==> config.mk <==
export PLATFORM = ihp-sg13g2
export DESIGN_NAME = sdram_read
export DESIGN_NICKNAME = d
export VERILOG_FILES = /design/src/rtl/sdram_read.sv
export SDC_FILE = /design/constraint.sdc
export NUM_CORES = 1
export LEC_CHECK = 0
export BUFFER_PORTS_ARGS = -buffer_cell sg13g2_buf_2
export CAP_MARGIN = 10
export CORE_ASPECT_RATIO = 0.7
export CORE_MARGIN = 20
export CORE_UTILIZATION = 58
export DETAILED_ROUTE_END_ITERATION = 8
export PLACE_DENSITY = 0.88
export SYNTH_ARGS = -nofsm -noshare
export SYNTH_HDL_FRONTEND = slang
export SYNTH_SLANG_ARGS = --single-unit
==> constraint.sdc <==
create_clock -name iCLK -period 3.6 [get_ports iCLK]
set_input_delay 0.18 -clock iCLK [delete_from_list [all_inputs] [get_ports iCLK]]
set_output_delay 0.18 -clock iCLK [all_outputs]
set_load 0.05 [all_outputs]
==> src/rtl/sdram_read.sv <==
// sdram_read: burst read engine issuing one bus read per word and handing each word to a consumer
module sdram_read #(
  parameter int ADDR_STEP = 1
) (
  input  logic        iCLK,
  input  logic        iRST,
  input  logic [23:0] iaddr,
  input  logic [7:0]  ilen,
  input  logic        ivalid,
  input  logic        iready,
  input  logic [15:0] iData,
  input  logic        iACK,
  output logic [23:0] oAddr,
  output logic        oRead,
  output logic        oWrite,
  output logic [1:0]  oBE,
  output logic [15:0] odata,
  output logic        ovalid,
  output logic        obusy,
  output logic        odone
);
  typedef enum logic [1:0] {IDLE, REQ, HOLD} state_t;
  localparam logic [23:0] STEP = 24'(ADDR_STEP);
  state_t      r_state;
  logic [23:0] r_addr;
  logic [7:0]  r_rem;
  logic [15:0] r_data;
  logic        r_valid;
  logic        r_done;
  logic        r_read;
  // run sequencing: latch request, wait for ack, hold word until consumer takes it
  always_ff @(posedge iCLK) begin
    if (iRST) begin
      r_state <= IDLE;
      r_addr  <= '0;
      r_rem   <= '0;
      r_data  <= '0;
      r_valid <= 1'b0;
      r_done  <= 1'b0;
      r_read  <= 1'b0;
    end else begin
      r_done <= 1'b0;
      case (r_state)
        IDLE: if (ivalid && ilen != 8'd0) begin
          r_addr  <= iaddr;
          r_rem   <= ilen;
          r_read  <= 1'b1;
          r_state <= REQ;
        end
        REQ: if (iACK) begin
          r_data  <= iData;
          r_valid <= 1'b1;
          r_read  <= 1'b0;
          r_state <= HOLD;
        end
        HOLD: if (iready) begin
          r_valid <= 1'b0;
          if (r_rem > 8'd1) begin
            r_addr  <= r_addr + STEP;
            r_rem   <= r_rem - 8'd1;
            r_read  <= 1'b1;
            r_state <= REQ;
          end else begin
            r_done  <= 1'b1;
            r_state <= IDLE;
          end
        end
        default: r_state <= IDLE;
      endcase
    end
  end
  assign oRead  = r_read;
  assign oAddr  = r_read ? r_addr : 24'h0;
  assign oWrite = 1'b0;
  assign oBE    = 2'b11;
  assign odata  = r_data;
  assign ovalid = r_valid;
  assign obusy  = r_state != IDLE;
  assign odone  = r_done;
endmodule
==> results.yml, run 1 <==
timing:
  max_fanout_violation_count: 0
  finalWorstPathRequiredPeriod_ps: 1780
  layout_worst_path_cycle_share: 0.494
  maxClockFrequency_mhz: 562
  slew_worst_pin_ps: 467
  worst_hold_slack_ps: 120
  final_critical_path_setup_slack_ps: 1820
  timing_max_transition_violations_final: 0
  setup_violators_final: 0
  unrepaired_setup_endpoints_after_global_routing: "false"
  fin_worst_skew_ps: 5.89
  maxSlewHeadroom: 0.814
  finalHoldViolations: 0
  fin_tns_setup_ps: 0
layout:
  layout-area-overhead-vs-synth_pct: 24.4
  post-route-util: 0.759
  final_nets: 627
  final_design_area_no_fill_um2: 7180
  fin_cells: 575
  drive_gt1_frac: 0.193
  n_diodes: 0
clocking:
  cts_max_path_buffers: 2
  cts_tree: "done"
  cts-buffers-inserted: 9
  ctsRootBufferMaster: "buf_4"
  ctsResizeCount: 0
  postCtsSetupBuffers: 0
  clkSinkCount: 53
  path_clk_slew_ps: 50
  cts.hold.buffers_added: 0
  clock_latency_ps: 230
  htree_num_levels: 3
worst_hold_path:
  hold_path_depth: 3
  worst_hold_path_type: "input port to flip-flop"
  worstHoldStart: "iData[9]"
  whs_endpoint: "odata[9]"
die:
  die-width_um: 159
  n_tap_cell: 0
  die-area_um2: 19700
  design.portCount: 100
  initial_core_util: 0.611
  core-area_um2: 9450
  fp-row-count: 21
  die_y_um: 123
global_routing:
  grt_start_max_net_pins: 9
  first_global_vias: 3241
  grt_first_pass_wirelength_mm: 20.7
  overflow_left_after_global_routing: 0
  antenna_found_initial: 0
  total_routing_usage_gr: 0.0902
routing:
  detailroute.wirelength.metal3_mm: 5.64
  first_iter_violations: 183
  finalWirelength_mm: 13.2
  route.layer.metal2.wl_mm: 7.04
  routed-wl-metal4_um: 496
  vias: 3273
  postRouteAntennaNets: 0
  post_drt_via_cell_ratio: 5.69
  detail_route.first_pass.iterations: 4
  drc_errors: 0
  wire_per_inst_um: 23.0
worst_setup_path:
  path_max_fanout: 8
  crit_path_start_kind: "flip-flop"
  r2r_cells: 6
  cp_data_required_time_ps: 3680
  regToRegSetupSlack_ps: 1820
  critical_setup_path_kind: "flip-flop to flip-flop"
  setup.worst_path.end_class: "flip-flop"
  timing.rr.start: "r_addr[1]"
  worst_ep_arrival_time_ps: 1860
  reg2reg_capture_point: "r_addr[18]"
  worstSetupStartpoint: "r_addr[1]"
yosys:
  post-synth-top-area-cell: "dfrbpq_1"
  share_of_the_yosys_chip_area_belonging_to_registers: 0.450
  synth_top_area_frac: 0.450
  yosys-top-cells-count: "a21oi_1 (64), dfrbpq_1 (53), nand2_1 (51)"
  leading_post_synthesis_cells_by_cell_area: "dfrbpq_1 (45%), a21oi_1 (10%), nand2_1 (6.4%), o21ai_1 (6.1%), and2_1 (5.3%)"
  syn-mean-instance-area_um2: 14.1
  synthDistinctLibCells: 30
  ys_dominant_reg_cell: "dfrbpq_1"
  synth-warning-count: 1
  post_synth_instance_area_um2: 5770
  post_synthesis_cells: 410
  yosysMostFrequentCell: "a21oi_1"
  synth.ff_latch_count: 53
placed_design:
  dpl.hpwl_mm: 10.9
  port_buffers: 96
  dp_worst_setup_slack_ps: 1860
  cells_after_dpl: 563
  gp_routability_congestion: 0.549
  dpl-instance-area_um2: 7030
pwr:
  power.density_cell_area_nw_per_um2: 177
  p_total_mw: 1.27
  ir_drop_v: 0.00307
  cellLeakagePower_nw: 179
outcome:
  status: "finished clean"
flow_run:
  maxCapViolCount: 0
where the power goes:
group,switching (mW),internal (mW)
sequential,0.0263,0.841
clock,0.121,0.0948
combinational,0.121,0.0679
total,0.268,1.00
worst max-delay path, cell delays in order, from the launching register on:
cell      delay [ps]
dfrbpq_1         250
nand4_1          430
nor4_2           380
buf_1            220
and2_1           140
nand3_1           80
a221oi_1         140
per-layer routing:
layer | vias to the layer above | part of all wire | global-route usage
Metal5 | - | 0.0028 | 0
Metal4 | 3 | 0.038 | 0
Metal3 | 91 | 0.43 | 0.136
Metal2 | 1454 | 0.53 | 0.237
Metal1 | 1725 | - | -
sequential cells by signal (all words and copies together) (netlist names):
name and flops:
odone 1, odata 16, ovalid 1, r_rem 8, r_addr 24, oRead 1
r_state 2
cell usage in the layout, fill, tap and decap left out, types with 6 or more instances in the layout:
cell	count
buf_2	96
a21oi_1	64
tiehi	55
dfrbpq_1	53
nand2_1	51
o21ai_1	39
nor2_1	36
buf_1	35
and2_1	34
inv_1	16
a22oi_1	15
or2_1	14
nor3_1	12
buf_4	9
a221oi_1	6
cell families (layout without fill, tap and decap cells):
group / after synthesis / count (layout) / synth area share
other cells: 2 / 56 / 0.00252
compound gates: 131 / 131 / 0.221
buf+inv: 45 / 156 / 0.0569
mux: 1 / 1 / 0.00314
flops: 53 / 53 / 0.450
simple gates: 178 / 178 / 0.266
final cells by class:
cell class / instances / area (µm²)
Multi-Input combinational cell: 310 / 2830
Inverter: 13 / 70.8
Clock inverter: 3 / 16.3
Fill cell: 445 / 2270
Clock buffer: 9 / 131
Timing Repair Buffer: 131 / 1120
Tie cell: 56 / 406
Sequential cell: 53 / 2600
worst max-delay path by stage:
| stage | end | slack [ps] | cells past startpoint |
|---|---|---|---|
| 3_3_place_gp | r_addr[18] | 2010 | 6 |
| 3_5_place_dp | r_addr[18] | 1860 | 6 |
| 2_1_floorplan | r_addr[15] | 2420 | 6 |
| 4_1_cts | r_addr[18] | 1840 | 6 |
| 6_report | r_addr[18] | 1820 | 6 |
| 5_1_grt | r_addr[18] | 1660 | 6 |
No activity file was read; power rests on OpenSTA's default activity.
==> run 2: changes to the inputs <==
--- a/config.mk
+++ b/config.mk
@@ -9,9 +9,9 @@
 export CAP_MARGIN = 10
 export CORE_ASPECT_RATIO = 0.7
 export CORE_MARGIN = 20
-export CORE_UTILIZATION = 58
+export CORE_UTILIZATION = 54
 export DETAILED_ROUTE_END_ITERATION = 8
-export PLACE_DENSITY = 0.88
+export PLACE_DENSITY = 0.83
 export SYNTH_ARGS = -nofsm -noshare
 export SYNTH_HDL_FRONTEND = slang
 export SYNTH_SLANG_ARGS = --single-unit
==> constraint.sdc (replaced) <==
create_clock -name iCLK -period 1.7 [get_ports iCLK]
set_input_delay 0.085 -clock iCLK [delete_from_list [all_inputs] [get_ports iCLK]]
set_output_delay 0.085 -clock iCLK [all_outputs]
set_load 0.05 [all_outputs]
==> run 2 against run 1 <==
Against the previous run: combinational power is 120% higher; clock skew shrank 1.6 ps; flip-flop and latch count unchanged; clock power is 120% higher; fmax up 19%; core utilization down 4.4 points; power up 110%; critical path type unchanged; critical endpoint is now r_addr[20]; largest cell class unchanged.
==> results.yml, run 2 (synthesized netlist as in run 1, its figures left out) <==
timing:
  finalWorstPathRequiredPeriod_ps: 1500
  layout_worst_path_cycle_share: 0.881
  maxClockFrequency_mhz: 667
  setup_violators_final: 0
  maxSlewHeadroom: 0.853
  finalHoldViolations: 0
  fin_worst_skew_ps: 4.25
  fin_tns_setup_ps: 0
  unrepaired_setup_endpoints_after_global_routing: "false"
  timing_max_transition_violations_final: 0
  max_fanout_violation_count: 0
  worst_hold_slack_ps: 27.5
  slew_worst_pin_ps: 368
worst_setup_path:
  critPathTopFamily: "simple AND/OR/NAND/NOR gates"
  path_cells: "nand4_1 > nor4_2 > buf_1 > a21oi_1 > o21ai_1 > a21oi_1"
  cpMaxStageDelayCell: "nor4_2"
  worstSetupPathDepth: 6
  r2r_cells: 6
  timing.rr.start: "r_addr[7]"
  critical_path.most_common_cell: "a21oi_1"
  cp_data_required_time_ps: 1810
  crit_path_max_incr_delay_ps: 390
  regToRegSetupSlack_ps: 200
  worst_ep_arrival_time_ps: 1610
  reg2reg_capture_point: "r_addr[20]"
  path_buf_inv: 1
  path_max_fanout: 8
  crit_path_start_kind: "flip-flop"
  setup.worst_path.end_class: "flip-flop"
  critical_setup_path_kind: "flip-flop to flip-flop"
global_routing:
  grt_start_max_net_pins: 9
  first_global_vias: 3491
  overflow_left_after_global_routing: 0
  grt_first_pass_wirelength_mm: 21.5
  total_routing_usage_gr: 0.0902
  antenna_found_initial: 0
routing:
  vias: 3364
  finalWirelength_mm: 13.7
  detailroute.wirelength.metal3_mm: 6.37
  route.layer.metal2.wl_mm: 6.85
  routed-wl-metal4_um: 462
  drc_errors: 0
  detail_route.first_pass.iterations: 5
  first_iter_violations: 263
  wire_per_inst_um: 23.3
  routed.top_layer: "Metal4"
  post_drt_via_cell_ratio: 5.72
  postRouteAntennaNets: 0
worst_hold_path:
  worst_hold_path_type: "input port to flip-flop"
  worstHoldStart: "iData[6]"
  hold_path_depth: 3
  whs_endpoint: "odata[6]"
clocking:
  ctsResizeCount: 0
  cts.hold.buffers_added: 1
  postCtsSetupBuffers: 0
  cts-buffers-inserted: 9
  path_clk_slew_ps: 50
  cts_max_path_buffers: 2
  ctsRootBufferMaster: "buf_4"
  cts_tree: "done"
  htree_num_levels: 3
  clkSinkCount: 53
  clock_latency_ps: 230
die:
  fp-row-count: 22
  die-area_um2: 20700
  die_y_um: 126
  core-area_um2: 10300
  design.portCount: 100
  initial_core_util: 0.562
  die-width_um: 164
  n_tap_cell: 0
flow_run:
  maxCapViolCount: 0
layout:
  fin_cells: 588
  seqCellArea_um2: 2600
  drive_gt1_frac: 0.197
  post-route-util: 0.716
  filler_cell_count: 518
  n_diodes: 0
  max_flop_register: "r_addr"
  final_cell_mix: "buf_2 (101), a21oi_1 (64), tiehi (55)"
  max_ffs_per_register: 24
  final_common_cell: "buf_2"
  multi_input_area_um2: 2830
  final_nets: 640
  layout-area-overhead-vs-synth_pct: 27.3
pwr:
  power.clock.fraction: 0.172
  switching_share: 0.214
  ir_drop_v: 0.00520
  combinationalPowerShare: 0.153
  share_seq_of_total_power: 0.675
  cellLeakagePower_nw: 216
  power.density_cell_area_nw_per_um2: 370
  internal-power_mw: 2.14
  power.net_switching_mw: 0.581
placed_design:
  port_buffers: 96
  cells_after_dpl: 569
  gp_routability_congestion: 0.542
  dpl.hpwl_mm: 11.1
outcome:
  status: "finished clean"
## run 2: how the worst max path moves through the flow
stage | endpoint | slack [ps] | start
global route | r_addr[20] | 100 | r_addr[9]
finish | r_addr[20] | 200 | r_addr[7]
detailed placement | r_addr[20] | 270 | r_addr[9]
CTS | r_addr[20] | 240 | r_addr[9]
global placement | r_addr[20] | 320 | r_addr[7]
floorplan | r_addr[15] | 520 | r_addr[7]
## run 2: per-layer routing
metal,up-vias,global-route usage
Metal4,0,0.000669
Metal3,93,0.151
Metal2,1522,0.216
Metal5,-,0
Metal1,1749,-
## run 2: power groups by stage
stage	Clock, mW	Sequential [mW]	Combinational, mW
after CTS	0.484	1.83	0.404
after floorplan	0	1.87	0.245
after detailed placement	0	1.86	0.401
after global placement	0	1.85	0.391
after global routing	0.533	1.84	0.456
final	0.466	1.84	0.416
## run 2: final cells by class
type,instances,area share
timing repair buffer,144,0.176
tie,56,0.0553
clock inverter,3,0.00222
sequential,53,0.354
inverter,13,0.00964
multi-input combinational,310,0.385
clock buffer,9,0.0178
## run 2: metrics by stage
stage                     cell area, µm²  setup slack [ps]  total power [mW]
after floorplan                     6160               521              2.11
after global placement              7080               322              2.24
after detailed placement            7080               267              2.26
after CTS                           7240               242              2.72
after global routing                7340               103              2.83
final                               7340               202              2.72
## run 2: worst min-delay path, stage by stage
cell,delay (ps)
buf_2,60
nand2_1,30
a21oi_1,50
